File: config.mk
export PLATFORM = asap7
export DESIGN_NAME = exhaustive_vector_sequencer
export DESIGN_NICKNAME = d
export VERILOG_FILES = /design/src/rtl/seq_pkg.sv /design/src/rtl/seq_misr.sv /design/src/rtl/exhaustive_vector_sequencer.sv
export SDC_FILE = /design/constraint.sdc
export NUM_CORES = 1
export LEC_CHECK = 0
export BUFFER_PORTS_ARGS = -buffer_cell BUFx2_ASAP7_75t_R
export CAP_MARGIN = 20
export CELL_PAD_IN_SITES_DETAIL_PLACEMENT = 1
export CELL_PAD_IN_SITES_GLOBAL_PLACEMENT = 1
export CORE_MARGIN = 1
export CORE_UTILIZATION = 45
export CORNER = TC
export DETAILED_ROUTE_END_ITERATION = 8
export PLACE_DENSITY_LB_ADDON = 0.1
export RECOVER_POWER = 25
export SETUP_SLACK_MARGIN = 10.0
export SLEW_MARGIN = 20
export SYNTH_ARGS = -nofsm -noshare
export SYNTH_HDL_FRONTEND = slang
export SYNTH_SLANG_ARGS = --single-unit
export TNS_END_PERCENT = 50
File: constraint.sdc
# times in ps, capacitances in fF
create_clock -name CK -period 340 [get_ports CK]
set_clock_uncertainty 15 [all_clocks]
set_input_delay 34 -clock CK [delete_from_list [all_inputs] [get_ports CK]]
set_output_delay 34 -clock CK [all_outputs]
set_load 2 [all_outputs]
File: src/rtl/seq_pkg.sv
// Shared types and constants for the exhaustive vector sequencer.
// The signature path (seq_misr) is only built when SEQ_SIGNATURE_EN is defined.
package seq_pkg;

    typedef enum logic [2:0] {
        StIdle,
        StSettle,
        StCapture,
        StEmit,
        StDone
    } seq_state_e;

    localparam logic [31:0] MisrPoly = 32'h04C1_1DB7;
    localparam logic [31:0] MisrSeed = 32'hFFFF_FFFF;

    // Widest record the sequencer can produce; instances use the low bits.
    localparam int unsigned RecVecW  = 16;
    localparam int unsigned RecRespW = 32;

    typedef struct packed {
        logic [RecVecW-1:0]  vec;
        logic [RecRespW-1:0] resp;
        logic                last;
    } seq_rec_t;

    // One MISR step: shift left, fold in the polynomial on carry-out, xor the data word.
    function automatic logic [31:0] misr_step(input logic [31:0] cur, input logic [31:0] data);
        return {cur[30:0], 1'b0} ^ (cur[31] ? MisrPoly : 32'h0) ^ data;
    endfunction

endpackage

File: src/rtl/seq_misr.sv
// 32-bit multiple-input signature register. clear reseeds, enable folds in data.
module seq_misr
    import seq_pkg::*;
(
    input  logic        CK,
    input  logic        reset,
    input  logic        clear,
    input  logic        enable,
    input  logic [31:0] data,
    output logic [31:0] sig
);

    logic [31:0] sig_q;
    logic [31:0] sig_d;

    // Next signature: clear wins over enable.
    always_comb begin
        sig_d = sig_q;
        if (clear) begin
            sig_d = MisrSeed;
        end else if (enable) begin
            sig_d = misr_step(sig_q, data);
        end
    end

    // Signature register.
    always_ff @(posedge CK or negedge reset) begin
        if (!reset) begin
            sig_q <= MisrSeed;
        end else begin
            sig_q <= sig_d;
        end
    end

    assign sig = sig_q;

endmodule

File: src/rtl/exhaustive_vector_sequencer.sv
// Exhaustive stimulus sequencer: walks vec_out through 0..2^N_IN-1, waits SETTLE cycles per
// vector, samples resp_in and offers {vector, response} records on a valid/ready handshake.
// Optional: SEQ_SIGNATURE_EN adds a MISR over accepted responses and the sig output.
module exhaustive_vector_sequencer
    import seq_pkg::*;
#(
    parameter int unsigned N_IN   = 5,
    parameter int unsigned N_OUT  = 1,
    parameter int unsigned SETTLE = 1
) (
    input  logic             CK,
    input  logic             reset,
    input  logic             start,
    input  logic             abort,
    output logic [N_IN-1:0]  vec_out,
    input  logic [N_OUT-1:0] resp_in,
    output logic             rec_valid,
    input  logic             rec_ready,
    output logic [N_IN-1:0]  rec_vec,
    output logic [N_OUT-1:0] rec_resp,
    output logic             rec_last,
    output logic             busy,
    output logic             done
`ifdef SEQ_SIGNATURE_EN
    ,
    output logic [31:0]      sig
`endif
);

    localparam logic [7:0] SettleLast = 8'(SETTLE - 1);

    seq_state_e       state_q, state_d;
    logic [N_IN-1:0]  vec_q, vec_d;
    logic [7:0]       cnt_q, cnt_d;
    logic [N_IN-1:0]  rvec_q, rvec_d;
    logic [N_OUT-1:0] rresp_q, rresp_d;
    logic             rlast_q, rlast_d;

    // Next-state and datapath updates; abort freezes the datapath and forces IDLE.
    always_comb begin
        state_d = state_q;
        vec_d   = vec_q;
        cnt_d   = cnt_q;
        rvec_d  = rvec_q;
        rresp_d = rresp_q;
        rlast_d = rlast_q;
        unique case (state_q)
            StIdle: begin
                if (start) begin
                    vec_d   = '0;
                    cnt_d   = '0;
                    state_d = StSettle;
                end
            end
            StSettle: begin
                if (cnt_q == SettleLast) begin
                    cnt_d   = '0;
                    state_d = StCapture;
                end else begin
                    cnt_d = cnt_q + 8'd1;
                end
            end
            StCapture: begin
                rvec_d  = vec_q;
                rresp_d = resp_in;
                rlast_d = (vec_q == '1);
                state_d = StEmit;
            end
            StEmit: begin
                if (rec_ready) begin
                    if (rlast_q) begin
                        state_d = StDone;
                    end else begin
                        vec_d   = vec_q + N_IN'(1);
                        cnt_d   = '0;
                        state_d = StSettle;
                    end
                end
            end
            StDone: begin
                state_d = StIdle;
            end
            default: begin
                state_d = StIdle;
            end
        endcase
        if (abort) begin
            state_d = StIdle;
            vec_d   = vec_q;
            cnt_d   = cnt_q;
            rvec_d  = rvec_q;
            rresp_d = rresp_q;
            rlast_d = rlast_q;
        end
    end

    // State and record registers.
    always_ff @(posedge CK or negedge reset) begin
        if (!reset) begin
            state_q <= StIdle;
            vec_q   <= '0;
            cnt_q   <= '0;
            rvec_q  <= '0;
            rresp_q <= '0;
            rlast_q <= 1'b0;
        end else begin
            state_q <= state_d;
            vec_q   <= vec_d;
            cnt_q   <= cnt_d;
            rvec_q  <= rvec_d;
            rresp_q <= rresp_d;
            rlast_q <= rlast_d;
        end
    end

    // Outputs decode from registered state only, so rec_ready never reaches them directly.
    assign vec_out   = vec_q;
    assign rec_vec   = rvec_q;
    assign rec_resp  = rresp_q;
    assign rec_last  = rlast_q;
    assign rec_valid = (state_q == StEmit);
    assign busy      = (state_q != StIdle);
    assign done      = (state_q == StDone);

`ifdef SEQ_SIGNATURE_EN
    logic        misr_clear;
    logic        misr_en;
    logic [31:0] misr_data;

    assign misr_clear = (state_q == StIdle) && start && !abort;
    assign misr_en    = (state_q == StEmit) && rec_ready && !abort;

    // Zero-extend the accepted response to the MISR width.
    always_comb begin
        misr_data            = '0;
        misr_data[N_OUT-1:0] = rresp_q;
    end

    seq_misr u_misr (
        .CK     (CK),
        .reset  (reset),
        .clear  (misr_clear),
        .enable (misr_en),
        .data   (misr_data),
        .sig    (sig)
    );
`endif

endmodule

File: asap7_excerpts/config.mk
# From asap7/config.mk (excerpt)
# A value set with ?= is a default, which the design's own settings replace.
export DONT_USE_CELLS          = *x1p*_ASAP7* *xp*_ASAP7*
export DONT_USE_CELLS          += SDF* ICG*
export PLACE_DENSITY ?= 0.60
export MIN_ROUTING_LAYER       ?= M2
export MIN_CLK_ROUTING_LAYER   ?= M4
export MAX_ROUTING_LAYER       ?= M7
File: asap7_excerpts/tech.lef
# From asap7/lef/asap7_tech_1x_201209.lef (excerpt)
LAYER M2
  TYPE ROUTING ;
  DIRECTION HORIZONTAL ;
  WIDTH 0.018 ;
  PITCH 0.045 0.036 ;
END M2
LAYER M3
  TYPE ROUTING ;
  DIRECTION VERTICAL ;
  PITCH 0.036 ;
  WIDTH 0.018 ;
END M3
LAYER M4
  TYPE ROUTING ;
  DIRECTION HORIZONTAL ;
  PITCH 0.048 ;
  WIDTH 0.024 ;
END M4
LAYER M5
  TYPE ROUTING ;
  DIRECTION VERTICAL ;
  PITCH 0.048 ;
  WIDTH 0.024 ;
END M5
LAYER M6
  TYPE ROUTING ;
  DIRECTION HORIZONTAL ;
  PITCH 0.064 ;
  WIDTH 0.032 ;
END M6
LAYER M7
  TYPE ROUTING ;
  DIRECTION VERTICAL ;
  PITCH 0.064 ;
  WIDTH 0.032 ;
  TYPE ROUTING ;
  DIRECTION VERTICAL ;
END M7
# From asap7/lef/asap7sc7p5t_28_R_1x_220121a.lef (excerpt)
SITE asap7sc7p5t
  CLASS CORE ;
  SIZE 0.054 BY 0.270 ;
END asap7sc7p5t
File: asap7_excerpts/setRC.tcl
# From asap7/setRC.tcl (excerpt)
# kohm/um and fF/um, for estimates until the routed wires are extracted.
set_layer_rc -layer M2 -resistance 4.62311E-02 -capacitance 1.84542E-01
set_layer_rc -layer M3 -resistance 3.63251E-02 -capacitance 1.53955E-01
set_layer_rc -layer M4 -resistance 2.03083E-02 -capacitance 1.89434E-01
set_layer_rc -layer M5 -resistance 1.93005E-02 -capacitance 1.71593E-01
set_layer_rc -layer M6 -resistance 1.18619E-02 -capacitance 1.76146E-01
set_layer_rc -layer M7 -resistance 1.25311E-02 -capacitance 1.47030E-01
set_wire_rc -signal -resistance 3.23151E-02 -capacitance 1.73323E-01
set_wire_rc -clock -resistance 5.13971E-02 -capacitance 1.44549E-01
File: asap7_excerpts/cells.lib
/* An excerpt, not the whole library; the values are those that the flow read. Cells: for some kinds
   of gate, the type with the most total area after synthesis of the first run. It also covers part
   of the worst setup path after synthesis of the first run. Some of that path's arcs have their
   delay table, with only the index points near the path's slews and loads. The other tables are
   samples, cut to their first index points. Units and nominal conditions, the same in each file,
   are given once. Everything else is left out. */
/* asap7/lib/NLDM/asap7sc7p5t_AO_RVT_TT_nldm_211120.lib.gz */
library (asap7sc7p5t_AO_RVT_TT_nldm_211120) {
  delay_model : table_lookup;
  capacitive_load_unit (1,ff);
  leakage_power_unit : "1pW";
  time_unit : "1ps";
  voltage_unit : "1V";
  nom_temperature : 25;
  nom_voltage : 0.7;
  operating_conditions (PVT_0P7V_25C) {
    process : 1;
    temperature : 25;
    voltage : 0.7;
  }
  cell (AO21x1_ASAP7_75t_R) {
    area : 0.08748;
    leakage_power () {
      value : 121.333;
    }
    pin (Y) {
      direction : output;
      function : "(A1 * A2) + (B)";
    }
    pin (A1) {
      direction : input;
      capacitance : 0.556025;
    }
    pin (A2) {
      direction : input;
      capacitance : 0.57002;
    }
    pin (B) {
      direction : input;
      capacitance : 0.570737;
    }
  }
}
/* asap7/lib/NLDM/asap7sc7p5t_INVBUF_RVT_TT_nldm_220122.lib.gz */
library (asap7sc7p5t_INVBUF_RVT_TT_nldm_211120) {
  lu_table_template (delay_template_7x7_x1) {
    variable_1 : input_net_transition;
    variable_2 : total_output_net_capacitance;
  }
  cell (BUFx6f_ASAP7_75t_R) {
    area : 0.1458;
    pin (Y) {
      direction : output;
      function : "A";
      timing () {
        related_pin : "A";
        timing_sense : positive_unate;
        timing_type : combinational;
        cell_fall (delay_template_7x7_x1) {
          index_1 ("10, 20, 40");
          index_2 ("2.88, 5.76");
          values ( \
            "17.6858, 19.9362", \
            "21.2604, 23.4789", \
            "27.2737, 29.6023" \
          );
        }
      }
    }
    pin (A) {
      direction : input;
      capacitance : 1.20287;
    }
  }
}
/* asap7/lib/NLDM/asap7sc7p5t_OA_RVT_TT_nldm_211120.lib.gz */
library (asap7sc7p5t_OA_RVT_TT_nldm_211120) {
  cell (OA21x2_ASAP7_75t_R) {
    area : 0.10206;
    leakage_power () {
      value : 177.822;
    }
    pin (Y) {
      direction : output;
      function : "(A1 * B) + (A2 * B)";
    }
    pin (A1) {
      direction : input;
      capacitance : 0.554684;
    }
    pin (A2) {
      direction : input;
      capacitance : 0.584891;
    }
    pin (B) {
      direction : input;
      capacitance : 0.572654;
    }
  }
}
/* asap7/lib/NLDM/asap7sc7p5t_SEQ_RVT_TT_nldm_220123.lib */
library (asap7sc7p5t_SEQ_RVT_TT_nldm_220123) {
  lu_table_template (delay_template_7x7) {
    variable_1 : input_net_transition;
    variable_2 : total_output_net_capacitance;
  }
  power_lut_template (passive_power_template_7x1) {
    variable_1 : input_transition_time;
  }
  cell (DFFASRHQNx1_ASAP7_75t_R) {
    area : 0.37908;
    leakage_power () {
      value : 288.555;
    }
    pin (QN) {
      direction : output;
      function : "IQN";
      timing () {
        related_pin : "CLK";
        timing_sense : non_unate;
        timing_type : rising_edge;
        cell_fall (delay_template_7x7) {
          index_1 ("5, 10");
          index_2 ("0.72, 1.44, 2.88");
          values ( \
            "52.3163, 58.133, 67.2161", \
            "54.0278, 59.8579, 68.9454" \
          );
        }
      }
    }
    pin (CLK) {
      direction : input;
      capacitance : 0.462899;
      internal_power () {
        when : "(!D * !RESETN * !SETN * !QN)";
        rise_power (passive_power_template_7x1) {
          index_1 ("5, 10, 20");
          values ( \
            "0.267014, 0.264108, 0.259228" \
          );
        }
      }
    }
    pin (D) {
      direction : input;
      capacitance : 0.561679;
    }
    pin (RESETN) {
      direction : input;
      capacitance : 0.73979;
    }
    pin (SETN) {
      direction : input;
      capacitance : 1.07945;
    }
    ff (IQN,IQNN) {
      clear : "!SETN";
      clocked_on : "CLK";
      next_state : "!D";
      preset : "!RESETN";
    }
  }
}
/* asap7/lib/NLDM/asap7sc7p5t_SIMPLE_RVT_TT_nldm_211120.lib.gz */
library (asap7sc7p5t_SIMPLE_RVT_TT_nldm_211120) {
  lu_table_template (delay_template_7x7_x1) {
    variable_1 : input_net_transition;
    variable_2 : total_output_net_capacitance;
  }
  cell (NAND2x1_ASAP7_75t_R) {
    area : 0.08748;
    leakage_power () {
      value : 91.2355;
    }
    pin (Y) {
      direction : output;
      function : "(!A) + (!B)";
      timing () {
        related_pin : "A";
        timing_sense : negative_unate;
        timing_type : combinational;
        cell_rise (delay_template_7x7_x1) {
          index_1 ("5, 10, 20");
          index_2 ("0.72, 1.44");
          values ( \
            "10.3771, 13.3413", \
            "12.0925, 15.154", \
            "15.7507, 18.7545" \
          );
        }
      }
    }
    pin (A) {
      direction : input;
      capacitance : 0.990183;
    }
    pin (B) {
      direction : input;
      capacitance : 0.990331;
    }
  }
  cell (OR3x1_ASAP7_75t_R) {
    area : 0.08748;
    pin (Y) {
      direction : output;
      function : "(A) + (B) + (C)";
      timing () {
        related_pin : "C";
        timing_sense : positive_unate;
        timing_type : combinational;
        cell_fall (delay_template_7x7_x1) {
          index_1 ("20, 40");
          index_2 ("1.44, 2.88");
          values ( \
            "34.7543, 40.6799", \
            "38.4776, 44.4442" \
          );
        }
      }
    }
    pin (A) {
      direction : input;
      capacitance : 0.591509;
    }
    pin (B) {
      direction : input;
      capacitance : 0.553062;
    }
    pin (C) {
      direction : input;
      capacitance : 0.553348;
    }
  }
  cell (OR4x1_ASAP7_75t_R) {
    area : 0.10206;
    pin (Y) {
      direction : output;
      function : "(A) + (B) + (C) + (D)";
      timing () {
        related_pin : "B";
        timing_sense : positive_unate;
        timing_type : combinational;
        cell_fall (delay_template_7x7_x1) {
          index_1 ("10, 20, 40");
          index_2 ("0.72, 1.44, 2.88");
          values ( \
            "35.3552, 39.434, 46.0291", \
            "37.5363, 41.6042, 48.1986", \
            "42.1769, 46.2311, 52.866" \
          );
        }
      }
    }
    pin (A) {
      direction : input;
      capacitance : 0.596175;
    }
    pin (B) {
      direction : input;
      capacitance : 0.551855;
    }
    pin (C) {
      direction : input;
      capacitance : 0.547777;
    }
    pin (D) {
      direction : input;
      capacitance : 0.567232;
    }
  }
}
* Cells and area after synthesis of the first run, for the excerpt's cell types
Cells by type:
- DFFASRHQNx1 | count 23, total area 8.719 µm²
- OA21x2 | count 13, total area 1.327 µm²
- AO21x1 | count 12, total area 1.050 µm²
- NAND2x1 | count 12, total area 1.050 µm²
- OR3x1 | count 9, total area 0.787 µm²
- BUFx6f | count 4, total area 0.583 µm²
- OR4x1 | count 3, total area 0.306 µm²
- other types (23) | count 71, total area 6.153 µm²
- total | count 147, total area 19.975 µm²

* Worst setup path after synthesis of the first run, arc by arc
OpenSTA, ideal clock, no wires.
Start of the path: path kind flip-flop to flip-flop, launch clock arrival 0.0 ps
Arcs:
- DFFASRHQNx1 | arc CLK -> QN, edges rise -> fall, slew at the input 0.0 ps, fanout 1, load capacitance 1.20 fF, cell delay 54.5 ps, output arrival 54.5 ps
- BUFx6f | arc A -> Y, edges fall -> fall, slew at the input 25.6 ps, fanout 7, load capacitance 4.84 fF, cell delay 24.5 ps, output arrival 79.0 ps
- OR4x1 | arc B -> Y, edges fall -> fall, slew at the input 10.6 ps, fanout 4, load capacitance 2.66 fF, cell delay 45.1 ps, output arrival 124.1 ps
- OR3x1 | arc C -> Y, edges fall -> fall, slew at the input 27.4 ps, fanout 4, load capacitance 2.67 fF, cell delay 41.2 ps, output arrival 165.3 ps
- OR4x1 | arc D -> Y, edges fall -> fall, slew at the input 25.1 ps, fanout 1, load capacitance 0.95 fF, cell delay 41.7 ps, output arrival 207.1 ps
- NAND2x1 | arc A -> Y, edges fall -> rise, slew at the input 16.0 ps, fanout 1, load capacitance 0.56 fF, cell delay 13.6 ps, output arrival 220.7 ps
At the end point: arrival time 220.7 ps, required time 302.5 ps, path slack 81.9 ps

==> results of run 1 <==
==> kinds of logic after synthesis <==
group,count (synthesis)
simple gates,49
compound gates,43
buf+inv,31
flops,23
other cells,1
==> timing repair <==
item / 4_1_cts / 5_1_grt
endpoints found under the setup margin: 0 / 0
hold buffers: 3 / 0
hold endpoints to repair: 24 / 0
==> registers in the layout, indices dropped and copies added (netlist names) <==
| register | flops |
|---|---|
| rec_resp | 1 |
| cnt_q | 8 |
| rec_last | 1 |
| vec_out | 5 |
| state_q | 3 |
| rec_vec | 5 |
==> power by group through the flow <==
stage	combinational, mW	sequential (mW)	clock, mW
after floorplan	0.164	0.102	0
after detailed placement	0.169	0.117	0
final	0.169	0.114	0.0463
after global placement	0.165	0.116	0
after global routing	0.178	0.116	0.0491
after CTS	0.170	0.115	0.0468
==> metrics by stage <==
step	cell area, um^2	utilization	hold slack, ps
2_1_floorplan	20.94	-	-2.163
3_3_place_gp	22.98	0.5383	38.14
3_5_place_dp	22.98	0.5383	38.06
4_1_cts	23.62	0.5533	7.398
5_1_grt	23.62	0.5533	8.402
6_report	23.62	0.5533	8.298
==> worst min-delay path, stage by stage <==
cell and delay (ps):
BUFx2 13, BUFx2 16, BUFx2 51
==> routing by layer <==
layer / routed length [um] / global-route usage / part of all wire / up-vias
M7: 0 / 0 / 0 / -
M3: 209 / 0.1430 / 0.53 / 45
M2: 159 / 0.1499 / 0.40 / 820
M6: 0 / 0 / 0 / 0
M4: 17 / 0.01851 / 0.043 / 12
M1: - / - / - / 556
M5: 9 / 0.01482 / 0.023 / 0
==> final timing paths <==
kind	start	endpoint	cells after the start
max	state_q[0]$_DFFE_PN0P_	vec_out[3]$_DFFE_PN0P_	5
min in group CK	abort	state_q[2]$_DFFE_PN0P_	3
min reg2reg	cnt_q[6]$_DFFE_PN0P_	cnt_q[6]$_DFFE_PN0P_	1
max reg2reg	state_q[0]$_DFFE_PN0P_	vec_out[3]$_DFFE_PN0P_	5
max in group asynchronous	reset	vec_out[1]$_DFFE_PN0P_	3
min	reset	cnt_q[5]$_DFFE_PN0P_	3
==> layout by cell type (no fill, tap or decap), drive strengths merged <==
master / count
AND2: 7
AND3: 2
AND4: 7
AND5: 1
AO21: 13
AO221: 1
AO32: 2
AOI21: 4
AOI22: 1
BUF: 29
DFFASRHQN: 23
INV: 22
NAND2: 13
NOR2: 5
OA21: 13
OAI21: 7
OAI22: 2
OR2: 1
OR3: 10
OR4: 3
TIEHI: 23
==> final cells by class <==
class                   instances  area (um^2)  area share
clock buffers                   4       0.4228     0.01790
inverters                      22       0.9769     0.04136
multi-input cells              92        9.244      0.3914
flip-flops and latches         23        8.719      0.3691
well taps                      48        1.400     0.05926
tie cells                      23        1.006     0.04259
repair buffers                 25        1.852     0.07840
==> flow_summary_export.csv, run 1 <==
group,metric,value,unit
timing,tightest_slew,101.8,ps
grt,grt_max_degree,24,
clocking,cts_tree,"done",
finish,layoutNonFillerInstCount,237,
synth,ys_seq_area_frac,0.4365,
routing,antenna_left,0,
synth,ys_async_sr_fraction,1.000,
worst_setup_path,slowest_delay,104,ps
worst_setup_path,worstPathCellList,"NAND2x2 > OA21x2 > AND4x2 > AND5x1 > AO21x2",
finish,diodes,0,
placement,pre_cts_slack,42.99,ps
routing,drt_iter0_drc,17,
synth,netlist_instances,147,
power_and_ir_drop,p_sw,138.8,uW
synth,synth_fa_ha_area_frac,0,
worst_setup_path,startpoint_type,"register",
clocking,clock-sinks,23,
clocking,cts_buffers,3,
synth,ys_ff_latch,23,
synth,synth_area_leader_cell,"DFFASRHQNx1",
finish,layout-drive-gt1-share,0.2963,
timing,finalHoldViolCount,0,
power_and_ir_drop,power_density,13970,mW/mm^2
worst_setup_path,slowest_stage,"DFFASRHQNx1",
timing,finalSetupViolations,0,
power_and_ir_drop,switching_share,0.4207,
synth,synth.area.top_cells,"DFFASRHQNx1 44%, OA21x2 6.6%, AO21x1 5.3%, NAND2x1 5.3%, INVx1 4.6%",
floorplan,die_w,8.662,um
timing,rsz0062_at_grt,"false",
placement,dpl.cell_count,230,
grt,grt_pass1_wl,660,um
timing,slew_headroom,0.6817,
floorplan,pin_count,21,
worst_setup_path,crit_required,359,ps
clocking,htreeDepth,1,
floorplan,core-area,42.69,um^2
synth,ys_warn_count,1,
routing,wirelength,394,um
clocking,cts_setup_buffers,0,
timing,worst_slack,38.65,ps
power_and_ir_drop,pwr-share-clk,0.140,
floorplan,die_area,75.03,um^2
worst_setup_path,reg2reg_slack,39,ps
clocking,cts_root_buf,"BUFx2",
clocking,clk_latency,49,ps
synth,synth-xor-area-share,0,
finish,syn_to_final_growth,18.25,%
grt,grt-ovfl-total,0,
floorplan,start_util,0.4679,
routing,wl_per_cell,1.662,um
synth,netlist.area_leader.share,0.4365,
clocking,cts_resized,0,
synth,synth_cell_types,30,
clocking,cts_max_path_buffers,2,
synth,synth_area,19.98,um^2
worst_setup_path,critPathTopFamily,"simple AND/OR/NAND/NOR gates",
status,status,"finished, final reports clean",
synth,yosysMostFrequentCell,"DFFASRHQNx1",
placement,hpwl,302.8,um
synth,synth_comb_area_leader,"simple AND/OR/NAND/NOR gates",
power_and_ir_drop,p_leak,16.25,nW
routing,vias,1433,
timing,setup_tns,0,ps
routing,vias_per_cell,6.046,
worst_setup_path,worstPathArrival,320,ps
routing,drc,0,
power_and_ir_drop,combPwrFrac,0.513,
flow_run,drv_cap,0,
worst_setup_path,end_kind,"register",
placement,gp_congestion,0.4969,
timing,period_minus_slack,301.4,ps
placement,numPortBuffers,20,
worst_setup_path,path_class,"register to register",
grt,grt_pass1_vias,1391,
routing,dr.pass1.iters,2,
timing,fmax,3318,MHz
floorplan,die_h,8.662,um
worst_setup_path,worst-path-max-fanout,9,
synth,synth_common_cells,"23 x DFFASRHQNx1, 21 x INVx1, 13 x OA21x2, 12 x AO21x1, 12 x NAND2x1",
synth,synth-compound-area-share,0.2292,
synth,dominantRegCellSynth,"DFFASRHQNx1",
finish,nets,196,
clocking,clkTransAtPathRegs,41,ps
power_and_ir_drop,finalPower,330.1,uW
worst_setup_path,path_buf_inv,0,
timing,drv_slew,0,
power_and_ir_drop,ir_drop,2275,uV
floorplan,std_cell_rows,24,
worst_hold_path,hp-class,"input pin to asynchronous set/reset pin",
finish,fillers,336,
power_and_ir_drop,seq_power_share,0.347,
grt,grt.total_usage,0.06769,
synth,synth-simple-area-share,0.2336,
synth,avgSynthCellArea,0.1359,um^2
power_and_ir_drop,p_int,191.2,uW
timing,finalCritPeriodShare,0.8863,
Note: power is estimated with default switching activity, not from simulation.
==> inputs of run 2 (changes only) <==
ABC_AREA = 1   (was not set)
CORE_UTILIZATION = 47   (was 45)
==> run 2 against run 1 <==
Effect of this change:
- via count grew 19%
- die area is 13% higher
- power is 13% lower
- synthesized area up 22%
- largest power group unchanged
==> flow_summary_export.csv, run 2 <==
group,metric,value,unit
flow_run,drv_cap,0,
worst_setup_path,crit_required,291,ps
timing,holdWs,8.318,ps
synth,synth-xor-area-share,0.01969,
synth,ys_async_sr_fraction,1.000,
synth,synth_fa_ha_area_frac,0,
floorplan,pin_count,21,
synth,netlist_instances,189,
synth,synth-compound-area-share,0.2190,
finish,syn_to_final_growth,19.57,%
worst_setup_path,critPathTopFamily,"flip-flops",
clocking,cts_tree,"done",
routing,wl_per_cell,1.587,um
routing,drc,0,
floorplan,start_util,0.4847,
timing,setup_tns,0,ps
grt,grt_max_degree,24,
placement,dpl.cell_count,279,
finish,largest_register_ffs,8,
power_and_ir_drop,power_density,9851,mW/mm^2
power_and_ir_drop,finalPower,287.8,uW
finish,final_util,0.5795,
worst_setup_path,r2r_cells,7,
worst_setup_path,reg2reg_slack,56,ps
worst_setup_path,path_class,"register to output port",
finish,layout-drive-gt1-share,0.2282,
synth,synth_area,24.44,um^2
worst_setup_path,slowest_stage,"DFFASRHQNx1",
routing,vias,1703,
grt,grt_pass1_vias,1751,
timing,rsz0062_at_grt,"false",
worst_setup_path,path_buf_inv,3,
finish,final_common_cell,"INVx1",
timing,drv_slew,0,
worst_setup_path,worstPathCellList,"INVx3 > NOR2x2 > NAND2x1 > INVx1 > BUFx2",
floorplan,core-area,50.42,um^2
floorplan,std_cell_rows,26,
worst_setup_path,worstPathArrival,266,ps
clocking,cts_max_path_buffers,2,
grt,grt.total_usage,0.07113,
worst_setup_path,r2r_end,"cnt_q[1]$_DFFE_PN0P_",
synth,synth_comb_area_leader,"simple AND/OR/NAND/NOR gates",
timing,finalCritPeriodShare,0.9263,
synth,yosysMostFrequentCell,"INVx1",
power_and_ir_drop,p_leak,21.19,nW
worst_setup_path,end_kind,"output port",
timing,finalSetupViolations,0,
clocking,clk_latency,49,ps
worst_setup_path,slowest_delay,87,ps
floorplan,die_h,9.210,um
power_and_ir_drop,ir_drop,1914,uV
clocking,clkTransAtPathRegs,40,ps
status,status,"finished, final reports clean",
finish,regMostFlops,"cnt_q",
synth,synth_common_cells,"31 x INVx1, 29 x OAI21x1, 23 x DFFASRHQNx1, 22 x NAND2x1, 22 x NOR2x1",
finish,fillers,396,
finish,diodes,0,
synth,synth_area_leader_cell,"DFFASRHQNx1",
placement,pre_cts_slack,37.25,ps
synth,ys_ff_latch,23,
clocking,cts_resized,0,
routing,wirelength,465,um
synth,synth-simple-area-share,0.3085,
placement,place_area,27.94,um^2
routing,antenna_left,0,
worst_setup_path,startpoint_type,"register",
timing,slew_headroom,0.6864,
synth,netlist.area_leader.share,0.3568,
clocking,clock-sinks,23,
finish,final_cell_mix,"31 x INVx1, 29 x OAI21x1, 28 x BUFx2, 23 x DFFASRHQNx1, 23 x TIEHIx1",
synth,avgSynthCellArea,0.1293,um^2
placement,hpwl,366.8,um
synth,dominantRegCellSynth,"DFFASRHQNx1",
clocking,cts_buffers,3,
worst_hold_path,hp-class,"input pin to asynchronous set/reset pin",
placement,gp_congestion,0.5597,
grt,grt-ovfl-total,0,
timing,tightest_slew,100.4,ps
routing,dr.pass1.iters,2,
timing,finalHoldViolCount,0,
clocking,cts_root_buf,"BUFx2",
routing,vias_per_cell,5.812,
floorplan,die_area,84.82,um^2
finish,nets,248,
timing,period_minus_slack,314.9,ps
timing,worst_slack,25.06,ps
clocking,htreeDepth,1,
floorplan,die_w,9.210,um
synth,synth_cell_types,26,
synth,ys_warn_count,1,
synth,synth.area.top_cells,"DFFASRHQNx1 36%, OAI21x1 14%, NAND2x1 7.9%, NOR2x1 7.9%, INVx1 5.5%",
grt,grt_pass1_wl,794,um
finish,layoutNonFillerInstCount,293,
synth,ys_seq_area_frac,0.3568,
worst_setup_path,r2r-start,"state_q[1]$_DFFE_PN0P_",
worst_setup_path,worst-path-max-fanout,5,
routing,drt_iter0_drc,17,
finish,fin_area,29.22,um^2
timing,fmax,3175,MHz
placement,numPortBuffers,20,
-- run 2: cell types whose count changed after synthesis, sizes merged, moves of 13 or more --
| cell | previous run | this run |
|---|---|---|
| NOR2 | 5 | 25 |
| OA21 | 13 | 0 |
| OAI21 | 7 | 29 |
| NAND2 | 13 | 27 |
| INV | 22 | 36 |
-- run 2: how the worst max path moves through the flow --
stage                                      start                    to  slack (ps)  cells after the start
after floorplan           state_q[1]$_DFFE_PN0P_  cnt_q[1]$_DFFE_PN0P_          74                      7
after global placement    state_q[0]$_DFFE_PN0P_  cnt_q[2]$_DFFE_PN0P_          44                      7
after detailed placement  state_q[0]$_DFFE_PN0P_  cnt_q[2]$_DFFE_PN0P_          37                      7
after CTS                 state_q[2]$_DFFE_PN0P_             rec_valid          17                      5
after global routing      state_q[2]$_DFFE_PN0P_             rec_valid          10                      5
final                     state_q[2]$_DFFE_PN0P_             rec_valid          25                      5
-- run 2: cells by family (layout without fill, tap and decap cells) --
kind of cell,count (synthesis),count (layout)
AOI/OAI and AO/OA,49,49
xor gates and xnor gates,3,3
buffers and inverters,42,72
DFF,23,23
other,1,23
and+or+nand+nor,71,71
-- run 2: timing repair --
action                                  4_1_cts  5_1_grt
setup buffers                                 0        5
endpoints found under the setup margin        0        1
hold buffers                                  5        0
endpoints found under the hold margin        25        0
-- run 2: cell type report --
class / instances / area, um^2 / share of cell area
clock buffer: 4 / 0.4228 / 0.01447
inverter: 36 / 1.691 / 0.05788
multi-input combinational: 123 / 13.37 / 0.4576
sequential: 23 / 8.719 / 0.2984
tap: 52 / 1.516 / 0.05190
tie: 23 / 1.006 / 0.03443
timing repair buffer: 32 / 2.493 / 0.08533
-- run 2: power by group --
group	internal, mW	leakage, nW	total, mW	switching, mW
Clock	0.0215	0.512	0.0461	0.0246
Combinational	0.0538	17.3	0.160	0.107
Sequential	0.0700	3.34	0.0813	0.0113
-- run 2: tightest hold or removal path: stages --
cell   delay [ps]
BUFx2          13
BUFx2          16
BUFx2          51
-- run 2: per-layer routing --
layer,global-route usage,vias up,routed length (um)
M6,0,0,0
M7,0,-,0
M4,0.01522,14,30
M5,0.01590,0,10
M3,0.1551,71,240
M2,0.1558,947,184
M1,-,671,-
